<file path="src/rtl/fifo_arb_pkg.sv">
// Shared types and width helpers for the FIFO round-robin write arbiter.
// Latency: n/a (types and constant functions only).
// Backpressure: n/a.
package fifo_arb_pkg;

    typedef enum logic {
        IDLE = 1'b0,
        HOLD = 1'b1
    } arb_state_t;

    // Index width, never below one bit so a two-producer arbiter still has an id.
    function automatic int idw(input int n);
        return (n <= 2) ? 1 : $clog2(n);
    endfunction

    // Burst counter must be able to hold BURST_LEN itself.
    function automatic int burst_cnt_w(input int burst_len);
        return (burst_len <= 1) ? 1 : $clog2(burst_len + 1);
    endfunction

endpackage

</file>
<file path="src/rtl/fifo_rr_wr_arbiter_rr_pick.sv">
// Round-robin picker: first set mask bit scanning start, start+1, ... modulo NUM_REQ.
// Latency: purely combinational.
// Backpressure: none; found=0 when mask is empty.
module rr_pick
    import fifo_arb_pkg::*;
#(
    parameter int NUM_REQ = 4,
    localparam int IDW = idw(NUM_REQ)
) (
    input  logic [NUM_REQ-1:0] mask,
    input  logic [IDW-1:0]     start,
    output logic               found,
    output logic [IDW-1:0]     idx
);

    logic [IDW-1:0] cand;

    always_comb begin
        found = 1'b0;
        idx   = '0;
        cand  = '0;
        for (int i = 0; i < NUM_REQ; i++) begin
            cand = IDW'((int'(start) + i) % NUM_REQ);
            if (!found && mask[cand]) begin
                found = 1'b1;
                idx   = cand;
            end
        end
    end

endmodule

</file>
<file path="src/rtl/fifo_rr_wr_arbiter.sv">
// Shares one FIFO write port among NUM_REQ producers with round-robin bursts of up to BURST_LEN.
// Latency: zero cycles; the granted word is written in the cycle it is granted.
// Backpressure: fifo_full drops every ready and freezes all arbitration state.
module fifo_rr_wr_arbiter
    import fifo_arb_pkg::*;
#(
    parameter int NUM_REQ    = 4,
    parameter int DATA_WIDTH = 8,
    parameter int BURST_LEN  = 4,
    localparam int IDW = idw(NUM_REQ)
) (
    input  logic                          clk,
    input  logic                          rst,
    input  logic [NUM_REQ-1:0]            req_valid,
    input  logic [NUM_REQ*DATA_WIDTH-1:0] req_data,
    output logic [NUM_REQ-1:0]            req_ready,
    input  logic                          fifo_full,
    output logic                          fifo_w_en,
    output logic [DATA_WIDTH-1:0]         fifo_data_in,
    output logic [IDW-1:0]                gnt_id
);

    localparam int             CW   = burst_cnt_w(BURST_LEN);
    localparam logic [CW-1:0]  BL   = CW'(BURST_LEN);
    localparam logic [IDW-1:0] LAST = IDW'(NUM_REQ - 1);

    arb_state_t     state_q, state_d;
    logic [IDW-1:0] owner_q, owner_d;
    logic [IDW-1:0] last_q, last_d;
    logic [CW-1:0]  cnt_q, cnt_d;
    logic [IDW-1:0] base, start;
    logic           pick_found;
    logic [IDW-1:0] pick_idx;
    logic           grant;
    logic [IDW-1:0] gid;
    logic           grant_ok;

    // In HOLD the scan starts after the owner so the owner itself is considered last.
    assign base  = (state_q == IDLE) ? last_q : owner_q;
    assign start = (base == LAST) ? '0 : base + 1'b1;

    rr_pick #(.NUM_REQ(NUM_REQ)) u_pick (
        .mask  (req_valid),
        .start (start),
        .found (pick_found),
        .idx   (pick_idx)
    );

    always_comb begin
        state_d = state_q;
        owner_d = owner_q;
        last_d  = last_q;
        cnt_d   = cnt_q;
        grant   = 1'b0;
        gid     = '0;
        if (!fifo_full) begin
            case (state_q)
                IDLE: begin
                    if (pick_found) begin
                        grant   = 1'b1;
                        gid     = pick_idx;
                        owner_d = pick_idx;
                        last_d  = pick_idx;
                        cnt_d   = CW'(1);
                        state_d = (BURST_LEN == 1) ? IDLE : HOLD;
                    end
                end
                HOLD: begin
                    if (req_valid[owner_q] && (cnt_q < BL)) begin
                        grant = 1'b1;
                        gid   = owner_q;
                        cnt_d = cnt_q + 1'b1;
                    end else if (pick_found) begin
                        grant   = 1'b1;
                        gid     = pick_idx;
                        owner_d = pick_idx;
                        last_d  = pick_idx;
                        cnt_d   = CW'(1);
                    end else begin
                        state_d = IDLE;
                    end
                end
                default: state_d = IDLE;
            endcase
        end
    end

    always_ff @(posedge clk or negedge rst) begin
        if (!rst) begin
            state_q <= IDLE;
            owner_q <= '0;
            last_q  <= LAST;
            cnt_q   <= '0;
        end else begin
            state_q <= state_d;
            owner_q <= owner_d;
            last_q  <= last_d;
            cnt_q   <= cnt_d;
        end
    end

    // Outputs are masked by reset directly so they drop without waiting for a clock.
    assign grant_ok  = rst & grant;
    assign fifo_w_en = grant_ok;
    assign gnt_id    = grant_ok ? gid : '0;

    always_comb begin
        req_ready    = '0;
        fifo_data_in = '0;
        for (int i = 0; i < NUM_REQ; i++) begin
            if (grant_ok && (gid == IDW'(i))) begin
                req_ready[i] = 1'b1;
                fifo_data_in = req_data[i*DATA_WIDTH +: DATA_WIDTH];
            end
        end
    end

endmodule

</file>
<file path="config.mk">
export PLATFORM = ihp-sg13g2
export DESIGN_NAME = fifo_rr_wr_arbiter
export DESIGN_NICKNAME = d
export VERILOG_FILES = /design/src/rtl/fifo_arb_pkg.sv /design/src/rtl/fifo_rr_wr_arbiter_rr_pick.sv /design/src/rtl/fifo_rr_wr_arbiter.sv
export SDC_FILE = /design/constraint.sdc
export NUM_CORES = 1
export LEC_CHECK = 0
export ABC_AREA = 1
export BUFFER_PORTS_ARGS = -buffer_cell sg13g2_buf_2
export CAP_MARGIN = 20
export CORE_MARGIN = 20
export CORE_UTILIZATION = 44
export DETAILED_ROUTE_END_ITERATION = 12
export HOLD_SLACK_MARGIN = 0.05
export PLACE_DENSITY_LB_ADDON = 0.05
export SYNTH_ARGS = -nofsm -noshare
export SYNTH_HDL_FRONTEND = slang
export SYNTH_HIERARCHICAL = 1
export SYNTH_SLANG_ARGS = --single-unit
</file>
<file path="constraint.sdc">
create_clock -name clk -period 2.65 [get_ports clk]
set_input_delay 0.53 -clock clk [delete_from_list [all_inputs] [get_ports clk]]
set_output_delay 0.53 -clock clk [all_outputs]
set_load 0.01 [all_outputs]
</file>
==> qor.yml, run 1 <==
status: "completed"
rr_worst_depth: 13
slew_headroom: 0.894
cts_sinks: 8
hold_violations: 0
htree_levels: 1
fin_skew_ns: 0.00339
slowest_stage: "dfrbpq_2"
pin_count: 54
route.detailed.drc: 0
arrival_ns: 2.03
syn-num-nets: 252
synth.top_cell.area_share: 0.184
coreArea_sq_mm: 0.00444
ff2ff_setup_slack_ns: 1.02
start_util: 0.480
yosysSeqAreaShare: 0.184
drv_slew: 0
first_iter_violations: 59
period_needed_ns: 2.56
timing.rr.end: "last_q[1]$_DFFE_PN1P_"
cts_buffers: 3
peakVddDrop_uv: 4420
placementRows: 17
drive_above_1_share: 0.326
end_kind: "output port"
startpoint: "state_q$_DFFE_PN0N_"
clk_pin_slew_ns: 0.05
critPathRequiredTime_ns: 2.12
placedInstanceArea_sq_mm: 0.00264
ys_top_cells_by_count: "inv_1, nand2_1, nor2_1, nor3_1, nand2_2"
critPathLaunchType: "register"
postSynthCellCount: 213
whs_ns: 0.301
critical_path_depth: 20
syn2layout_area_growth_pct: 36.0
critPathKind: "reg -> out"
grt_pass1_wl_um: 8310
yosysUniqueCellTypes: 23
antenna_found_initial: 0
worstMarginPinSlew_ns: 0.265
clk_path_buf_depth: 2
wl_per_cell_um: 18.0
fmax_ghz: 0.391
wl_um: 5480
hold_path_class: "reg -> reg"
critPathMostFrequentCell: "buf_1"
via_per_inst: 4.93
slowest_delay_ns: 0.21
drtPass1Iterations: 4
antenna_cells: 0
r2r_start: "state_q$_DFFE_PN0N_"
ys.flop_type: "dfrbpq_1"
gp_congestion: 0.534
ys.warnings.count: 4
path_max_fanout: 7
synth.avg_cell_area_sq_um: 10.0
drv_fanout: 0
track_usage: 0.0605
cap_violations: 0
synth_area_leaders: "dfrbpq_1, nand2_1, inv_1, nor3_1, nor2_1"
die_w_um: 110
dp_hpwl_um: 4480
yosys.area.top_type: "dfrbpq_1"
setup_viol_count_final: 0
crit_family: "buffers and inverters"
num_vias: 1499
ant_nets: 0
worstPathCellList: "nor2_1, a21oi_2, buf_1, buf_1, buf_1, buf_1, buf_1, buf_1, buf_1, nand3_1, nor2_1, a21oi_2, nand2_1, nand2b_1, nand2_2, buf_2, nor3_1, nor2_1, nand2_1, buf_2"
tapCellCount: 0
worst-path-buf-inv: 9
place.port_buffers: 53
synthMostInstantiatedCell: "inv_1"
grt_max_degree: 9
ys_seq_elements: 8
syn-cell-area_sq_mm: 0.00213
final_nets: 345
grt_pass1_vias: 1432
crit_end: "fifo_data_in[4]"
post-route-cell-area_sq_mm: 0.00290
grt.overflow.total: 0
clock_latency_ns: 0.15
power.density_mw_per_mm2: 484
die_h_um: 110
cts-root-buf: "buf_2"
die_area_sq_mm: 0.0120
min_period_over_period: 0.965
cts_tree: "built"
leakagePower_uw: 0.110
==> stage by stage <==
step,power (uW),instances,setup slack [ns],setup TNS (ns),utilization
2_1_floorplan,910,213,0.360,0,-
3_3_place_gp,1160,277,0.158,0,0.595
3_5_place_dp,1160,277,0.124,0,0.595
4_1_cts,1220,281,0.0371,0,0.604
5_1_grt,1530,304,-0.0995,-0.639,0.652
6_report,1400,304,0.0914,0,0.652
==> flip-flops by register name, summed over array words and instances (netlist names) <==
name,count
state_q,1
last_q,2
cnt_q,3
owner_q,2
==> power breakdown <==
part	switching (uW)	internal, uW
clock network	23.6	22.3
logic	642	467
registers	18.2	230
total	684	719
==> routing by layer <==
layer / global-route usage / vias up / wire length [um]
Metal5: 0 / - / 0
Metal3: 0.101 / 28 / 2430
Metal4: 0 / 0 / 122
Metal2: 0.147 / 633 / 2930
Metal1: - / 838 / -
==> how the worst min path moves through the flow <==
| stage | slack, ns | startpoint | depth (start not counted) | to |
|---|---|---|---|---|
| global placement | 0.29 | cnt_q[0]$_DFFE_PN0N_ | 2 | cnt_q[0]$_DFFE_PN0N_ |
| floorplan | 0.27 | last_q[0]$_DFFE_PN1P_ | 2 | last_q[0]$_DFFE_PN1P_ |
| finish | 0.30 | last_q[0]$_DFFE_PN1P_ | 2 | last_q[0]$_DFFE_PN1P_ |
| detailed placement | 0.29 | cnt_q[0]$_DFFE_PN0N_ | 2 | cnt_q[0]$_DFFE_PN0N_ |
| CTS | 0.30 | cnt_q[0]$_DFFE_PN0N_ | 2 | cnt_q[0]$_DFFE_PN0N_ |
| global route | 0.32 | cnt_q[0]$_DFFE_PN0N_ | 2 | cnt_q[0]$_DFFE_PN0N_ |
==> logic make-up after synthesis <==
logic type | count (synthesis) | share of synthesized area
buf+inv | 54 | 0.175
xor+xnor | 3 | 0.0204
compound gates | 13 | 0.0630
simple gates | 135 | 0.558
flops | 8 | 0.184
==> cells in the final DEF (no fill, tap or decap) <==
| cell | count |
|---|---|
| buf_2 | 63 |
| inv_1 | 49 |
| nand2_1 | 43 |
| buf_1 | 28 |
| nor2_1 | 27 |
| nor3_1 | 26 |
| nand2_2 | 15 |
| nand3_1 | 7 |
| nor3_2 | 7 |
| dfrbpq_1 | 7 |
| o21ai_1 | 6 |
| nor2_2 | 5 |
| a21oi_2 | 3 |
| nand2b_1 | 3 |
| nand4_1 | 2 |
| xnor2_1 | 2 |
| a21oi_1 | 2 |
| buf_8 | 2 |
| inv_4 | 1 |
| a21o_1 | 1 |
| dfrbpq_2 | 1 |
| inv_8 | 1 |
| xor2_1 | 1 |
| a22oi_1 | 1 |
| buf_4 | 1 |
==> final cells by class <==
type / instances / area, sq um
Timing Repair Buffer: 91 / 809
Multi-Input combinational cell: 151 / 1370
Clock buffer: 3 / 27.2
Sequential cell: 8 / 394
Fill cell: 267 / 1540
Inverter: 51 / 296
==> worst reg2reg max path, stage by stage (launching register included) <==
cell	delay (ns)
dfrbpq_2	0.21
nor2_1	0.05
a21oi_2	0.11
buf_4	0.16
inv_8	0.04
nand2_1	0.03
nand2_1	0.09
nand2_1	0.08
nand2b_1	0.14
inv_1	0.08
nor2_1	0.09
nand2_1	0.18
nor2_1	0.15
a21o_1	0.10
==> repair_timing <==
| item | in CTS | in global routing |
|---|---|---|
| endpoints found under the setup margin | 3 | 14 |
| cloned | 0 | 0 |
| setup buffers | 1 | 23 |
| hold endpoints to repair | 0 | 0 |
| pin swaps | 2 | 7 |
| hold buffers | 0 | 0 |
| resized for setup | 1 | 11 |
Note: power is estimated with default switching activity, not from simulation.
==> inputs of run 2 (changes only) <==
--- a/config.mk
+++ b/config.mk
@@ -8,7 +8,6 @@
 export ABC_AREA = 1
 export BUFFER_PORTS_ARGS = -buffer_cell sg13g2_buf_2
 export CAP_MARGIN = 20
-export CORE_MARGIN = 20
 export CORE_UTILIZATION = 44
 export DETAILED_ROUTE_END_ITERATION = 12
 export HOLD_SLACK_MARGIN = 0.05
==> qor.yml, run 2 (synthesis results as in run 1) <==
status: "completed"
fmax_ghz: 0.407
route.detailed.drc: 0
end_kind: "output port"
slew_headroom: 0.902
die_w_um: 105
critPathRequiredTime_ns: 2.12
clock_latency_ns: 0.16
cts_buffers: 3
final.setup.tns_ns: 0
largest_register_ffs: 3
drv_slew: 0
critPathKind: "reg -> out"
tapCellCount: 0
drive_above_1_share: 0.369
cts_tree: "built"
num_vias: 1447
hold_path_class: "reg -> reg"
track_usage: 0.0653
critPathMostFrequentCell: "nand2_2"
leakagePower_uw: 0.126
final_nets: 336
arrival_ns: 1.93
cts-root-buf: "buf_2"
final-seq-area_sq_um: 394
grt.overflow.total: 0
power.density_mw_per_mm2: 482
antenna_found_initial: 0
grt_pass1_wl_um: 8100
syn2layout_area_growth_pct: 35.7
via_per_inst: 4.91
drv_fanout: 0
setup_viol_count_final: 0
post-route-cell-area_sq_mm: 0.00289
start_util: 0.453
critPathLaunchType: "register"
place.port_buffers: 53
placedInstanceArea_sq_mm: 0.00265
die_h_um: 105
layout_commonest_cell: "buf_2"
utilization: 0.615
top_regs: "cnt_q (3), last_q (2), owner_q (2)"
clk_pin_slew_ns: 0.05
period_needed_ns: 2.46
peakVddDrop_uv: 11000
first_iter_violations: 92
wl_per_cell_um: 17.3
dp_hpwl_um: 4250
rsz0062_at_grt: "yes"
worstPathCellList: "nor2_1, a21oi_2, xnor2_1, xor2_1, buf_1, nor2_2, nor2_2, nand2_2, nand2_2, a21oi_2, nand2_2, nand2b_1, nand2_2, buf_4, buf_2, nor3_1, nor2_1, nand2_1, buf_2"
hold_violations: 0
min_period_over_period: 0.928
top_register: "cnt_q"
path_max_fanout: 5
grt_pass1_vias: 1470
fillers: 293
pin_count: 54
cts_sinks: 8
grt_max_degree: 9
drtPass1Iterations: 4
antenna_cells: 0
slowest_stage: "dfrbpq_2"
cap_violations: 0
fin_skew_ns: 0.00544
layout_common_cells: "buf_2, inv_1, nand2_1"
slowest_delay_ns: 0.22
ant_nets: 0
wl_um: 5090
multi_input_area_sq_mm: 0.00142
placementRows: 18
clk_path_buf_depth: 2
gp_congestion: 0.521
worstMarginPinSlew_ns: 0.246
coreArea_sq_mm: 0.00470
htree_levels: 1
die_area_sq_mm: 0.0109
==> run 2: cell types whose count changed in the layout (fill, tap and decap cells not counted) <==
cell / delta
nor2_1: -2
nand2_2: +1
buf_8: -1
nor3_1: -5
buf_1: -11
nor2_2: +2
buf_4: +4
nand2_1: -1
nor3_2: +5
buf_2: -1
==> run 2: worst max-delay path, delay by kind of cell, from the launching register on <==
family / cells / cell delay, ns
xor gates and xnor gates: 2 / 0.35
AOI/OAI and AO/OA: 2 / 0.18
buffers and inverters: 4 / 0.38
DFF: 1 / 0.22
and+or+nand+nor: 11 / 0.65
==> run 2: power breakdown <==
| group | switching [uW] | internal [uW] |
|---|---|---|
| Combinational | 629 | 466 |
| Sequential | 19.7 | 229 |
| Clock | 26.2 | 22.4 |
==> run 2: layout make-up <==
type | count | share of cell area
Inverter | 51 | 0.102
Multi-Input combinational cell | 151 | 0.491
Sequential cell | 8 | 0.136
Clock buffer | 3 | 0.00942
Timing Repair Buffer | 82 | 0.261
==> run 2: stage by stage <==
| stage | setup slack, ns | hold WS, ns | instances | total power [uW] |
|---|---|---|---|---|
| 6_report | 0.190 | 0.306 | 295 | 1390 |
| 5_1_grt | -0.0325 | 0.331 | 295 | 1530 |
| 4_1_cts | 0.0391 | 0.312 | 280 | 1230 |
| 3_3_place_gp | 0.165 | 0.281 | 277 | 1170 |
| 3_5_place_dp | 0.156 | 0.298 | 277 | 1170 |
| 2_1_floorplan | 0.360 | 0.269 | 213 | 910 |
==> run 2: path summary, 6_finish.rpt <==
path / slack [ns] / cells after the start / from / endpoint
max in group asynchronous: 1.83 / 2 / rst / owner_q[0]$_DFFE_PN0P_
worst min-delay path: 0.31 / 2 / cnt_q[0]$_DFFE_PN0N_ / cnt_q[0]$_DFFE_PN0N_
worst min register to register: 0.31 / 2 / cnt_q[0]$_DFFE_PN0N_ / cnt_q[0]$_DFFE_PN0N_
min in group asynchronous: 0.79 / 2 / rst / state_q$_DFFE_PN0N_
worst max register to register: 1.01 / 14 / state_q$_DFFE_PN0N_ / owner_q[0]$_DFFE_PN0P_
worst max-delay path: 0.19 / 19 / state_q$_DFFE_PN0N_ / fifo_data_in[4]
==> run 2: timing repair <==
item | in CTS | in global routing
hold buffers | 0 | 0
setup buffers | 0 | 15
pin swaps | 2 | 7
setup endpoints to repair | 4 | 13
hold endpoints to repair | 0 | 0
gates resized for setup | 1 | 19
gates cloned | 0 | 0
==> run 2: layer usage <==
metal   global-route usage  wire (um)
Metal2               0.163       2850
Metal3               0.105       2170
Metal4                   0         69
Metal5                   0          0
==> inputs of run 3 (changes only) <==
--- a/config.mk
+++ b/config.mk
@@ -11,7 +11,7 @@
 export CORE_UTILIZATION = 44
 export DETAILED_ROUTE_END_ITERATION = 12
 export HOLD_SLACK_MARGIN = 0.05
-export PLACE_DENSITY_LB_ADDON = 0.05
+export PLACE_DENSITY = 0.7
 export SYNTH_ARGS = -nofsm -noshare
 export SYNTH_HDL_FRONTEND = slang
 export SYNTH_HIERARCHICAL = 1
==> qor.yml, run 3 (synthesis results as in run 1) <==
first_iter_violations: 69
dp.cells: 277
pin_count: 54
cts_sinks: 8
worstPathCellList: "nand2_1, o21ai_1, xnor2_1, buf_2, xor2_1, buf_1, nor2_1, nor2_2, nand2_2, nand2_2, a21oi_2, nand2_1, nand2_1, nand2_2, nand2_2, buf_1, nor3_1, nor2_1, nand2_1, buf_2"
grt_pass1_wl_um: 7920
setup_viol_count_final: 0
clk_pin_slew_ns: 0.04
status: "completed"
cap_violations: 0
min_period_over_period: 0.929
grt.overflow.total: 0
num_vias: 1450
leakagePower_uw: 0.128
place.port_buffers: 53
fin_skew_ns: 0.000643
ant_nets: 0
route.detailed.drc: 0
period_needed_ns: 2.46
top_register: "cnt_q"
die_h_um: 105
slowest_stage: "dfrbpq_2"
start_util: 0.453
syn2layout_area_growth_pct: 32.5
cts_buffers: 3
placementRows: 18
cts_tree: "built"
critPathLaunchType: "register"
fillers: 306
drv_slew: 0
cts_hold_buf: 0
via_per_inst: 5.02
antenna_cells: 0
final.setup.tns_ns: 0
drtPass1Iterations: 4
final_nets: 330
die_area_sq_mm: 0.0109
gp_congestion: 0.471
layout_commonest_cell: "buf_2"
dp_slack_ns: 0.133
grt_pass1_vias: 1445
fmax_ghz: 0.406
slew_headroom: 0.912
critPathRequiredTime_ns: 2.12
hold_path_class: "reg -> reg"
worstMarginPinSlew_ns: 0.221
critPathKind: "reg -> out"
track_usage: 0.0625
grt_max_degree: 9
dp_hpwl_um: 4240
peakVddDrop_uv: 6670
crit_family: "simple AND/OR/NAND/NOR gates"
drv_fanout: 0
finalPower_uw: 1360
arrival_ns: 1.93
layout_common_cells: "buf_2, inv_1, nand2_1"
power.density_mw_per_mm2: 481
drive_above_1_share: 0.360
path_max_fanout: 5
stdcell_count: 289
htree_levels: 1
largest_register_ffs: 3
top_regs: "cnt_q (3), last_q (2), owner_q (2)"
wl_per_cell_um: 17.3
end_kind: "output port"
worst-path-buf-inv: 4
die_w_um: 105
antenna_found_initial: 0
cts-root-buf: "buf_2"
slowest_delay_ns: 0.21
clock_latency_ns: 0.15
clk_path_buf_depth: 2
worst_slack_ns: 0.187
tapCellCount: 0
wl_um: 5010
hold_violations: 0
coreArea_sq_mm: 0.00470
[run 3: changes by cell type in the layout (fill, tap and decap cells not counted), sizes merged]
| cell | previous run | this run |
|---|---|---|
| buf | 85 | 79 |
[run 3: layout make-up]
class	instances	area, sq um	area share
clock buffers	3	27.2	0.00965
repair buffers	76	715	0.253
multi-input cells	151	1390	0.491
flip-flops and latches	8	397	0.141
inverters	51	296	0.105
[run 3: timing repair]
action / in CTS / in global routing
setup buffers: 2 / 7
setup endpoints to repair: 7 / 14
resized for setup: 0 / 19
pin swaps: 2 / 3
endpoints found under the hold margin: 0 / 0
[run 3: power by group]
group / switching, uW / internal (uW)
Clock: 22.3 / 22.3
Combinational: 610 / 445
Sequential: 24.7 / 233
Total: 657 / 700
[run 3: routing by layer]
metal / wire length, um / global-route usage / vias up
Metal5: 0 / 0 / -
Metal4: 82 / 0.00135 / 0
Metal3: 2140 / 0.0983 / 21
Metal2: 2780 / 0.158 / 618
Metal1: - / - / 811
[run 3: tightest hold or removal path: stages (launching register included)]
cell,delay [ns]
dfrbpq_1,0.18
inv_1,0.03
a21oi_1,0.06
[run 3: worst paths after layout]
path	startpoint	endpoint	slack [ns]	depth (start not counted)
worst max-delay path	state_q$_DFFE_PN0N_	fifo_data_in[7]	0.19	20
max in group asynchronous	rst	last_q[0]$_DFFE_PN1P_	1.84	2
min in group asynchronous	rst	owner_q[1]$_DFFE_PN0P_	0.78	2
worst min register to register	cnt_q[0]$_DFFE_PN0N_	cnt_q[0]$_DFFE_PN0N_	0.30	2
worst min-delay path	cnt_q[0]$_DFFE_PN0N_	cnt_q[0]$_DFFE_PN0N_	0.30	2
worst max register to register	state_q$_DFFE_PN0N_	owner_q[0]$_DFFE_PN0P_	1.03	15
[run 3: metrics by stage]
step                instance area, sq um  hold slack, ns  utilization
detailed placement                  2650           0.290        0.563
floorplan                           2130           0.269            -
CTS                                 2690           0.302        0.572
finish                              2820           0.299        0.600
global placement                    2650           0.287        0.563
global route                        2820           0.324        0.600
